**config.mk**
```make
export PLATFORM = asap7
export DESIGN_NAME = mdu_ctrl
export DESIGN_NICKNAME = d
export VERILOG_FILES = /design/src/rtl/mdu_ctrl.sv
export SDC_FILE = /design/constraint.sdc
export NUM_CORES = 1
export LEC_CHECK = 0
export BUFFER_PORTS_ARGS = -buffer_cell BUFx2_ASAP7_75t_R
export CAP_MARGIN = 20
export CORE_MARGIN = 2
export CORE_UTILIZATION = 50
export CORNER = BC
export DETAILED_ROUTE_END_ITERATION = 7
export GPL_ROUTABILITY_DRIVEN = 0
export GPL_TIMING_DRIVEN = 0
export PLACE_DENSITY = 0.66
export RECOVER_POWER = 100
export SLEW_MARGIN = 10
export SYNTH_ARGS = -nofsm -noshare
export SYNTH_HDL_FRONTEND = slang
export SYNTH_SLANG_ARGS = --single-unit
```
**constraint.sdc**
```tcl
# times in ps, capacitances in fF
create_clock -name clk -period 1200 [get_ports clk]
set_input_delay 120 -clock clk [delete_from_list [all_inputs] [get_ports clk]]
set_output_delay 120 -clock clk [all_outputs]
set_load 0.5 [all_outputs]
```
**src/rtl/mdu_ctrl.sv**
```systemverilog
// mdu_ctrl: iterative multiply/divide unit owning the architectural HI/LO registers.
// Latency: MULT/MULTU/DIV/DIVU write HI/LO at edge W+1 after the start edge; MTHI/MTLO write at the start edge.
// Backpressure: busy=1 during RUN/FIXUP; start is ignored while busy, flush squashes any in-flight op.
// Ports: clk/rst_n (async active-low), op1/op2 operands, mdu_op/start request, flush squash,
//        busy/done status, hi/lo architectural results.
// Optional feature: define MDU_FAST_MUL_EN for a single-cycle multiplier that bypasses RUN.
`ifndef WORD_WIDTH
`define WORD_WIDTH 32
`endif

module mdu_ctrl #(
    parameter int W = `WORD_WIDTH
) (
    input  logic         clk,
    input  logic         rst_n,
    input  logic [W-1:0] op1,
    input  logic [W-1:0] op2,
    input  logic [2:0]   mdu_op,
    input  logic         start,
    input  logic         flush,
    output logic         busy,
    output logic         done,
    output logic [W-1:0] hi,
    output logic [W-1:0] lo
);
    localparam int CW = (W > 1) ? $clog2(W) : 1;
    localparam logic [2:0] OP_MULT  = 3'd1;
    localparam logic [2:0] OP_MULTU = 3'd2;
    localparam logic [2:0] OP_DIV   = 3'd3;
    localparam logic [2:0] OP_DIVU  = 3'd4;
    localparam logic [2:0] OP_MTHI  = 3'd5;
    localparam logic [2:0] OP_MTLO  = 3'd6;

    typedef enum logic [1:0] {S_IDLE, S_RUN, S_FIXUP} state_t;

    state_t        state_q, state_d;
    logic [CW-1:0] cnt_q, cnt_d;
    logic [W-1:0]  acc_hi_q, acc_hi_d;   // multiply: product high half; divide: partial remainder
    logic [W-1:0]  acc_lo_q, acc_lo_d;   // multiply: product low half/multiplier; divide: quotient
    logic [W-1:0]  b_q, b_d;             // multiplicand or divisor magnitude
    logic [W-1:0]  a_raw_q, a_raw_d;     // unmodified op1, returned as HI on divide-by-zero
    logic          is_div_q, is_div_d;
    logic          neg_q, neg_d;         // negate product / quotient
    logic          rneg_q, rneg_d;       // negate remainder (dividend was negative)
    logic          div0_q, div0_d;
    logic [W-1:0]  hi_q, hi_d, lo_q, lo_d;
    logic          done_q, done_d;

    logic          is_mul, is_div, is_sgn;
    logic [W-1:0]  a_mag, b_mag;
    logic [W:0]    mul_sum, div_r, div_diff;
    logic [2*W-1:0] prod, prod_fix;

`ifdef MDU_FAST_MUL_EN
    logic fmul_q, fmul_d;                // fast product pending for the next edge
    logic sgn_q, sgn_d;
    logic signed [2*W+1:0] fast_full;
    logic [2*W-1:0]        fast_prod;
    assign fast_full = $signed({sgn_q & a_raw_q[W-1], a_raw_q}) * $signed({sgn_q & b_q[W-1], b_q});
    assign fast_prod = fast_full[2*W-1:0];
`endif

    always_comb begin
        state_d  = state_q;
        cnt_d    = cnt_q;
        acc_hi_d = acc_hi_q;
        acc_lo_d = acc_lo_q;
        b_d      = b_q;
        a_raw_d  = a_raw_q;
        is_div_d = is_div_q;
        neg_d    = neg_q;
        rneg_d   = rneg_q;
        div0_d   = div0_q;
        hi_d     = hi_q;
        lo_d     = lo_q;
        done_d   = 1'b0;
`ifdef MDU_FAST_MUL_EN
        fmul_d   = 1'b0;
        sgn_d    = sgn_q;
`endif
        is_mul   = (mdu_op == OP_MULT) || (mdu_op == OP_MULTU);
        is_div   = (mdu_op == OP_DIV)  || (mdu_op == OP_DIVU);
        is_sgn   = (mdu_op == OP_MULT) || (mdu_op == OP_DIV);
        a_mag    = (is_sgn && op1[W-1]) ? -op1 : op1;
        b_mag    = (is_sgn && op2[W-1]) ? -op2 : op2;
        mul_sum  = {1'b0, acc_hi_q} + (acc_lo_q[0] ? {1'b0, b_q} : '0);
        div_r    = {acc_hi_q, acc_lo_q[W-1]};
        div_diff = div_r - {1'b0, b_q};
        prod     = {acc_hi_q, acc_lo_q};
        prod_fix = neg_q ? -prod : prod;

        unique case (state_q)
            S_IDLE: begin
                if (!flush) begin
`ifdef MDU_FAST_MUL_EN
                    if (fmul_q) begin
                        {hi_d, lo_d} = fast_prod;
                        done_d       = 1'b1;
                    end
`endif
                    // A move issued right behind a fast multiply is younger, so it overrides.
                    if (start) begin
                        if (mdu_op == OP_MTHI) begin
                            hi_d = op1;
                        end else if (mdu_op == OP_MTLO) begin
                            lo_d = op1;
`ifdef MDU_FAST_MUL_EN
                        end else if (is_mul) begin
                            fmul_d  = 1'b1;
                            sgn_d   = is_sgn;
                            a_raw_d = op1;
                            b_d     = op2;
`endif
                        end else if (is_mul || is_div) begin
                            state_d  = S_RUN;
                            cnt_d    = '0;
                            acc_hi_d = '0;
                            acc_lo_d = is_div ? a_mag : b_mag;
                            b_d      = is_div ? b_mag : a_mag;
                            a_raw_d  = op1;
                            is_div_d = is_div;
                            neg_d    = is_sgn && (op1[W-1] ^ op2[W-1]);
                            rneg_d   = is_sgn && op1[W-1];
                            div0_d   = is_div && (op2 == '0);
                        end
                    end
                end
            end
            S_RUN: begin
                if (flush) begin
                    state_d = S_IDLE;
                end else begin
                    if (is_div_q) begin
                        // Restoring step: bit W of the difference is the borrow.
                        if (!div_diff[W]) begin
                            acc_hi_d = div_diff[W-1:0];
                            acc_lo_d = {acc_lo_q[W-2:0], 1'b1};
                        end else begin
                            acc_hi_d = div_r[W-1:0];
                            acc_lo_d = {acc_lo_q[W-2:0], 1'b0};
                        end
                    end else begin
                        {acc_hi_d, acc_lo_d} = {mul_sum, acc_lo_q[W-1:1]};
                    end
                    cnt_d = cnt_q + 1'b1;
                    if (cnt_q == CW'(W - 1)) begin
                        state_d = S_FIXUP;
                    end
                end
            end
            S_FIXUP: begin
                state_d = S_IDLE;
                if (!flush) begin
                    done_d = 1'b1;
                    if (!is_div_q) begin
                        {hi_d, lo_d} = prod_fix;
                    end else if (div0_q) begin
                        hi_d = a_raw_q;
                        lo_d = '1;
                    end else begin
                        hi_d = rneg_q ? -acc_hi_q : acc_hi_q;
                        lo_d = neg_q  ? -acc_lo_q : acc_lo_q;
                    end
                end
            end
            default: state_d = S_IDLE;
        endcase
    end

    always_ff @(posedge clk or negedge rst_n) begin
        if (!rst_n) begin
            state_q  <= S_IDLE;
            cnt_q    <= '0;
            acc_hi_q <= '0;
            acc_lo_q <= '0;
            b_q      <= '0;
            a_raw_q  <= '0;
            is_div_q <= 1'b0;
            neg_q    <= 1'b0;
            rneg_q   <= 1'b0;
            div0_q   <= 1'b0;
            hi_q     <= '0;
            lo_q     <= '0;
            done_q   <= 1'b0;
        end else begin
            state_q  <= state_d;
            cnt_q    <= cnt_d;
            acc_hi_q <= acc_hi_d;
            acc_lo_q <= acc_lo_d;
            b_q      <= b_d;
            a_raw_q  <= a_raw_d;
            is_div_q <= is_div_d;
            neg_q    <= neg_d;
            rneg_q   <= rneg_d;
            div0_q   <= div0_d;
            hi_q     <= hi_d;
            lo_q     <= lo_d;
            done_q   <= done_d;
        end
    end

`ifdef MDU_FAST_MUL_EN
    always_ff @(posedge clk or negedge rst_n) begin
        if (!rst_n) begin
            fmul_q <= 1'b0;
            sgn_q  <= 1'b0;
        end else begin
            fmul_q <= fmul_d;
            sgn_q  <= sgn_d;
        end
    end
`endif

    assign busy = (state_q != S_IDLE);
    assign done = done_q;
    assign hi   = hi_q;
    assign lo   = lo_q;
endmodule

```
==> flow_metrics.tcl, run 1 <==
set metrics [dict create \
    rsz0062_at_grt "no" \
    cp.buffers_inverters 7 \
    fin_cells 3095 \
    finClkSkew_ps 7.93 \
    drv_slew 0 \
    leakage_uw 0.216 \
    drc 0 \
    synth_seq_area_share_pct 24.5 \
    clk_latency_ps 68 \
    critPathCaptureType "flip-flop" \
    power_density_mw_per_mm2 7300 \
    min-delay-path-class "reg2reg" \
    cap_violations 0 \
    yosysTopAreaCellShare_pct 24.5 \
    synth_area_um2 316 \
    synth_cells 2547 \
    drive_above_1_share_pct 43.1 \
    grt_max_degree 70 \
    totalNegativeSetupSlack_ps 0 \
    cts_tree "built" \
    required_ps 1259 \
    grt_pass1_wl_mm 15.1 \
    cp.arrival_ps 619 \
    r2r_start "acc_lo_q[0]" \
    ys_ff_latch 204 \
    status "completed" \
    synth_cell_types 45 \
    vias_per_cell 8.99 \
    relSlewSlack_pct 3.09 \
    min_period_ps 560 \
    rows 92 \
    die_area_um2 848 \
    wire_per_inst_um 3.52 \
    fmax_mhz 1790 \
    cp_max_fo 10 \
    critPathKind "reg2reg" \
    nets 2975 \
    vias 27800 \
    p_total_uw 2520 \
    yosys-top-cells-count "AO21x1 (312), XNOR2x2 (242), INVx1 (205)" \
    tightest_slew_ps 310 \
    dp_slack_ps 656 \
    cts_buffers 15 \
    dpl.hpwl_mm 8.78 \
    critical_path.most_common_cell "BUFx2" \
    initial_core_util_pct 50.7 \
    first_global_vias 23400 \
    syn2layout_area_growth_pct 9.33 \
    fin_crit_sh_pct 46.7 \
    finalHoldViolCount 0 \
    hold_buffers 0 \
    r2r_slack_ps 640 \
    async_flop_share_pct 100 \
    die_width_um 29.1 \
    io_pins 137 \
    drtIter0Drc 651 \
    path_cells "BUFx2, BUFx2, BUFx2, BUFx2, BUFx2, BUFx2, OR3x1, FAx1, INVx1, AO21x1, OA33x2, OA211x2, OA211x2, OR2x2, OA211x2, OA211x2, AO221x1, AO31x2" \
    ctsRootBufferMaster "BUFx8" \
    cts_max_path_buffers 3 \
    cts_resized 0 \
    slowest_delay_ps 38 \
    die_y_um 29.1 \
    postCtsSetupBuffers 0 \
    synth_area_leaders "DFFASRHQNx1 (25%), XNOR2x2 (12%), AO21x1 (8.7%)" \
    diodes 0 \
    antenna_left 0 \
    cp_top_family "buffers and inverters" \
    slowest_stage "DFFASRHQNx1" \
    grt_use_total_pct 14.5 \
    hold_start "hi[11]" \
    clkSinkCount 204 \
    synth.most_common_cell "AO21x1" \
    synth_top_area_cell "DFFASRHQNx1" \
    htreeDepth 1 \
    clkTransAtPathRegs_ps 13 \
    dr.pass1.iters 4 \
    setup_viol 0 \
    routed_wl_mm 10.9 \
    fin_ws_ps 640 \
    coreArea_um2 622 \
    ir_worst_vdd_v 0.00206 \
    avgSynthCellArea_um2 0.124 \
    dp_cells 3069 \
    port_buffers 132 \
    yosys_warnings 1 \
    cp-start-kind "flip-flop" \
    startpoint "acc_lo_q[0]" \
    synth_flop_cell "DFFASRHQNx1" \
    grt_overflow 0 \
]
-- layer usage --
metal | track usage (%) | vias to the layer above | routed length, um
M1 | - | 9417 | -
M2 | 31.8 | 15500 | 3470
M3 | 30.2 | 2611 | 5280
M4 | 5.38 | 330 | 1680
M5 | 3.17 | 21 | 423
M6 | 0.0713 | 0 | 31
M7 | 0 | - | 0
-- metrics by stage --
stage                     hold WS (ps)  cell area, um^2  util (%)
after floorplan                   37.2              324         -
after CTS                         39.5              346      55.6
final                             39.3              345      55.4
after global routing              39.6              345      55.4
after detailed placement          39.3              340      54.7
after global placement            39.0              339      54.5
-- sequential cells by signal, summed over array words and instances, names as in the netlist --
name	count
done	1
state_q	2
div0_q	1
lo	32
is_div_q	1
rneg_q	1
b_q	32
acc_lo_q	32
a_raw_q	32
acc_hi_q	32
hi	32
cnt_q	5
neg_q	1
-- kinds of logic after synthesis --
family          Yosys count  synth area share, %
other cells               1               0.0139
fa+ha+maj                49                 2.08
buf+inv                 411                 7.62
flops                   204                 24.5
xor+xnor                274                 13.9
compound gates          859                 30.4
simple gates            749                 21.4
-- layout make-up --
class | count | area, um^2
fillers | 3520 | 277
multi-input cells | 1931 | 214
flip-flops and latches | 204 | 77.3
plain buffers | 205 | 15.0
repair buffers | 135 | 9.84
inverters | 206 | 9.03
tie cells | 204 | 8.92
well taps | 184 | 5.37
clock buffers | 18 | 4.69
clock inverters | 8 | 0.758
-- report_power, final --
part | total (uW) | switching (uW) | leakage, uW | internal (uW)
Clock | 222 | 109 | 0.00520 | 113
Combinational | 1810 | 910 | 0.188 | 904
Sequential | 483 | 95.1 | 0.0233 | 388
-- cell usage in the layout, fill, tap and decap left out, types with 29 or more instances in the layout --
cell type / n
NOR2x1: 138
OR3x1: 101
AOI21x1: 41
AND2x2: 151
XOR2x2: 32
OA22x2: 29
OA21x2: 149
OA211x2: 139
TIEHIx1: 204
AND4x1: 35
OR2x2: 55
INVx1: 205
BUFx2: 341
OAI21x1: 40
XNOR2x2: 242
NAND2x1: 143
MAJx2: 47
AO221x1: 30
AO21x1: 312
DFFASRHQNx1: 204
AND3x1: 77
-- path summary, 6_finish.rpt --
kind                           endpoint  depth (start not counted)
max                        acc_hi_q[25]                         18
min in group asynchronous  acc_hi_q[19]                          1
max in group asynchronous        lo[13]                          3
max reg2reg                acc_hi_q[25]                         18
min                              hi[11]                          1
min reg2reg                      hi[11]                          1
Power figures use the tool's default switching activity.
==> run 2: changes to the inputs <==
clock period = 580 ps   (was 1200 ps; I/O delays follow)
==> run 2 against run 1 <==
Against the previous run:
- die area unchanged
- worst setup slack worse by 620 ps
- sequential power up 110%
- first-iteration DRC count up 10%
- the run now ends with slew limit unresolved
- largest power group unchanged
==> flow_metrics.tcl, run 2 (synthesis results as in run 1) <==
set metrics [dict create \
    cp_top_family "buffers and inverters" \
    nets 2976 \
    antenna_left 0 \
    power_density_mw_per_mm2 15100 \
    finClkSkew_ps 7.27 \
    cp.arrival_ps 617 \
    clk_latency_ps 67 \
    slowest_delay_ps 38 \
    relSlewSlack_pct -3.25 \
    initial_core_util_pct 50.7 \
    grt_overflow 0 \
    rsz0062_at_grt "no" \
    fin_cells 3096 \
    cp-start-kind "flip-flop" \
    vias 27700 \
    tightest_slew_ps 330 \
    die_area_um2 848 \
    fmax_mhz 1790 \
    fin_hold_ws_ps 8.31 \
    dpl.hpwl_mm 8.78 \
    postCtsSetupBuffers 0 \
    die_y_um 29.1 \
    grt_use_total_pct 14.5 \
    first_global_vias 23400 \
    drive_above_1_share_pct 43.2 \
    drv_slew 27 \
    rows 92 \
    totalNegativeSetupSlack_ps 0 \
    ir_worst_vdd_v 0.00426 \
    cts_buffers 15 \
    routed_wl_mm 10.9 \
    cts_resized 0 \
    diodes 0 \
    wire_per_inst_um 3.51 \
    drtIter0Drc 717 \
    dr.pass1.iters 7 \
    startpoint "acc_lo_q[0]" \
    vias_per_cell 8.95 \
    port_buffers 132 \
    dp_cells 3069 \
    violations "slew limit" \
    htreeDepth 1 \
    cts_tree "built" \
    grt_max_degree 70 \
    fillCellCount 3520 \
    min-delay-path-class "in2async" \
    post_dp_cell_area_um2 340 \
    die_width_um 29.1 \
    required_ps 639 \
    leakage_uw 0.216 \
    critPathCaptureType "flip-flop" \
    final_common_cell "BUFx2" \
    cap_violations 0 \
    io_pins 137 \
    slowest_stage "DFFASRHQNx1" \
    path_cells "BUFx2, BUFx2, BUFx2, BUFx2, BUFx2, BUFx2, OR3x1, FAx1, INVx1, AO21x1, OA33x2, OA211x2, OA211x2, OR2x2, OA211x2, OA211x2, AO221x1, AO31x2" \
    clkTransAtPathRegs_ps 14 \
    finalHoldViolCount 0 \
    postLayoutCellArea_um2 345 \
    clkSinkCount 204 \
    status "complete, but fails checks" \
    grt_pass1_wl_mm 15.1 \
    cts_max_path_buffers 3 \
    critical_path.most_common_cell "BUFx2" \
    coreArea_um2 622 \
    p_total_uw 5210 \
    most-common-layout-cells "BUFx2 (342), AO21x1 (312), XNOR2x2 (242)" \
    syn2layout_area_growth_pct 9.36 \
    ctsRootBufferMaster "BUFx8" \
    min_period_ps 558 \
    r2r_start "acc_lo_q[0]" \
    critPathKind "reg2reg" \
    drc 0 \
    setup_viol 0 \
    fin_crit_sh_pct 96.3 \
    cp_max_fo 10 \
    cp.buffers_inverters 7 \
]
[run 2: cell count changes in the layout (fill, tap and decap cells not counted)]
cell   change
BUFx2      +1
[run 2: timing repair]
action / CTS / global route
setup endpoints to repair: 0 / 0
hold endpoints to repair: 11 / 0
hold buffers: 1 / 0
[run 2: path summary, 6_finish.rpt]
check	to	slack, ps	cells past startpoint
worst min-delay path	acc_hi_q[19]	8	2
worst min register to register	hi[11]	39	1
max in group asynchronous	lo[13]	308	4
worst max register to register	acc_hi_q[25]	22	18
worst max-delay path	acc_hi_q[25]	22	18
min in group clk	a_raw_q[29]	14	2
[run 2: layout make-up]
class | count | area (um^2) | area share (%)
Buffer | 205 | 15.0 | 4.34
Clock buffer | 18 | 4.69 | 1.36
Clock inverter | 8 | 0.758 | 0.220
Inverter | 206 | 9.03 | 2.62
Multi-Input combinational cell | 1931 | 214 | 62.0
Sequential cell | 204 | 77.3 | 22.4
Tap cell | 184 | 5.37 | 1.55
Tie cell | 204 | 8.92 | 2.59
Timing Repair Buffer | 136 | 9.91 | 2.87
[run 2: per-layer routing]
| layer | wire length [um] | part of all wire, % | GRT usage, % |
|---|---|---|---|
| M2 | 3400 | 31 | 31.8 |
| M3 | 5280 | 49 | 30.2 |
| M4 | 1760 | 16 | 5.38 |
| M5 | 418 | 3.8 | 3.17 |
| M6 | 31 | 0.28 | 0.0713 |
| M7 | 0 | 0 | 0 |
[run 2: through the flow]
stage	utilization, %	setup slack, ps
final	55.4	21.7
after global routing	55.4	14.2
after CTS	55.6	30.6
after detailed placement	54.7	36.3
after global placement	54.5	36.0
after floorplan	-	106
[run 2: where the power goes]
group          total (uW)  internal, uW  switching, uW
Combinational        3750          1870           1880
Sequential           1000           803            197
Clock                 458           234            224
==> run 3: changes to the inputs <==
--- a/config.mk
+++ b/config.mk
@@ -7,3 +7,3 @@
 export LEC_CHECK = 0
-export BUFFER_PORTS_ARGS = -buffer_cell BUFx2_ASAP7_75t_R
+export BUFFER_PORTS_ARGS = -buffer_cell BUFx3_ASAP7_75t_R
 export CAP_MARGIN = 20
--- a/constraint.sdc
+++ b/constraint.sdc
@@ -4,2 +4,2 @@
 set_output_delay 58 -clock clk [all_outputs]
-set_load 0.5 [all_outputs]
+set_load 5 [all_outputs]
==> run 3 against run 2 <==
Against the previous run:
- the flow now finishes without violations
- sequential power barely moved
- clock skew fell by 0.99 ps
- hold slack improved by 1.1 ps
- die area did not move
- count of clock-buffer cells in the layout fell by 2
- sequential share of layout area fell by 0.092 points
==> flow_metrics.tcl, run 3 (synthesis results as in run 1) <==
set metrics [dict create \
    grt_use_total_pct 14.6 \
    htreeDepth 1 \
    wire_per_inst_um 3.52 \
    drive_above_1_share_pct 43.2 \
    wl_m3_mm 5.27 \
    relSlewSlack_pct 2.26 \
    seqPwrFrac_pct 18.7 \
    grt_max_degree 75 \
    clk_latency_ps 67 \
    clkTransAtPathRegs_ps 16 \
    initial_core_util_pct 50.7 \
    cp.buffers_inverters 7 \
    drc 0 \
    slowest_delay_ps 39 \
    routed_wl_mm 10.9 \
    die_y_um 29.1 \
    cap_violations 0 \
    grtUsagem2_pct 32.1 \
    r2r_start "acc_lo_q[0]" \
    coreArea_um2 622 \
    cp_top_family "buffers and inverters" \
    fin_cells 3096 \
    slowest_stage "DFFASRHQNx1" \
    r2r_slack_ps 17 \
    path_cells "BUFx2, BUFx2, BUFx2, BUFx2, BUFx2, BUFx2, OR3x1, FAx1, INVx1, AO21x1, OA33x2, OA211x2, OA211x2, OR2x2, OA211x2, OA211x2, AO221x1, AO31x2" \
    rsz0062_at_grt "no" \
    fin_crit_sh_pct 97.0 \
    cp.arrival_ps 621 \
    finalHoldViolCount 0 \
    die_width_um 29.1 \
    grt_overflow 0 \
    clkSinkCount 204 \
    cts_max_path_buffers 3 \
    cp_max_fo 10 \
    grt_use_m3_pct 29.9 \
    final_common_cell "AO21x1" \
    p_int_uw 2910 \
    port_buffers 132 \
    required_ps 639 \
    io_pins 137 \
    min-delay-path-class "in2async" \
    critPathKind "reg2reg" \
    min_period_ps 563 \
    antenna_left 0 \
    ir_worst_vdd_v 0.00433 \
    p_total_uw 5360 \
    vias 27700 \
    critical_path.most_common_cell "BUFx2" \
    clockPowerShare_pct 8.6 \
    cts_resized 0 \
    critPathCaptureType "flip-flop" \
    cts_buffers 14 \
    cts_tree "built" \
    die_area_um2 848 \
    grt_pass1_wl_mm 15.2 \
    timing.rr.end "acc_hi_q[25]" \
    drtIter0Drc 794 \
    rows 92 \
    utilization_pct 55.7 \
    totalNegativeSetupSlack_ps 0 \
    most-common-layout-cells "AO21x1 (312), BUFx2 (279), XNOR2x2 (242)" \
    dp_cells 3069 \
    tightest_slew_ps 313 \
    diodes 0 \
    first_global_vias 23700 \
    leakage_uw 0.218 \
    wl_m2_mm 3.49 \
    combPwrFrac_pct 72.8 \
    dr.pass1.iters 4 \
    power_density_mw_per_mm2 15500 \
    p_sw_uw 2440 \
    drv_slew 0 \
    cp-start-kind "flip-flop" \
    status "completed" \
    setup_viol 0 \
    wl_m4_mm 1.72 \
    finClkSkew_ps 6.29 \
    dpl.hpwl_mm 8.78 \
    fmax_mhz 1780 \
    fillCellCount 3502 \
    ctsRootBufferMaster "BUFx8" \
    ff2ff_path_depth 18 \
    m4_usage_pct 5.47 \
    nets 2977 \
    vias_per_cell 8.96 \
    syn2layout_area_growth_pct 9.81 \
    switching_share_pct 45.6 \
    busiest_layer "M2" \
]
## run 3: cell types whose count changed in the layout (fill, tap and decap cells not counted), sizes merged
cell | previous run | this run
CKINVDC | 0 | 2
INV | 214 | 212
## run 3: worst max-delay path by stage
stage,slack (ps),startpoint,cells past startpoint,end
2_1_floorplan,106,acc_lo_q[0],18,acc_hi_q[25]
5_1_grt,14,acc_lo_q[0],18,acc_hi_q[25]
4_1_cts,29,acc_lo_q[0],18,acc_hi_q[25]
3_5_place_dp,35,acc_lo_q[0],18,acc_hi_q[25]
3_3_place_gp,37,acc_lo_q[0],18,acc_hi_q[25]
6_report,17,acc_lo_q[0],18,acc_hi_q[25]
## run 3: metrics by stage
step	worst slack, ps	instance area, um^2	hold slack (ps)
finish	17.3	346	9.40
global route	14.1	346	7.44
CTS	29.0	348	8.19
detailed placement	35.1	342	38.8
global placement	37.1	341	38.8
floorplan	106	324	37.2
## run 3: area by class of cell
class | instances | area [um^2] | area share (%)
multi-input cells | 1931 | 214 | 61.8
flip-flops and latches | 204 | 77.3 | 22.3
plain buffers | 205 | 14.9 | 4.31
repair buffers | 138 | 11.0 | 3.17
inverters | 206 | 9.03 | 2.60
tie cells | 204 | 8.92 | 2.58
well taps | 184 | 5.37 | 1.55
clock buffers | 16 | 4.61 | 1.33
clock inverters | 8 | 1.21 | 0.349
## run 3: power by group through the flow
stage / logic (uW) / registers, uW / clock network [uW]
floorplan: 3250 / 974 / 0
global placement: 3840 / 1010 / 0
detailed placement: 3860 / 1010 / 0
CTS: 3880 / 996 / 458
global route: 3980 / 1010 / 476
finish: 3900 / 999 / 460
## run 3: repair_timing
action / 4_1_cts / 5_1_grt
setup buffers: 0 / 0
hold buffers: 3 / 0
hold endpoints to repair: 6 / 0
## run 3: layer usage
metal	share of wire, %	up-vias
M1	-	9420
M2	32	15300
M3	48	2725
M4	16	328
M5	3.9	6
M6	0.055	0
M7	0	-
## run 3: worst register-to-register path: cells and delay by family (launching register included)
family / cells / stage delay [ps]
fa+ha+maj: 1 / 28
simple gates: 2 / 62
flops: 1 / 39
buf+inv: 7 / 226
compound gates: 8 / 201
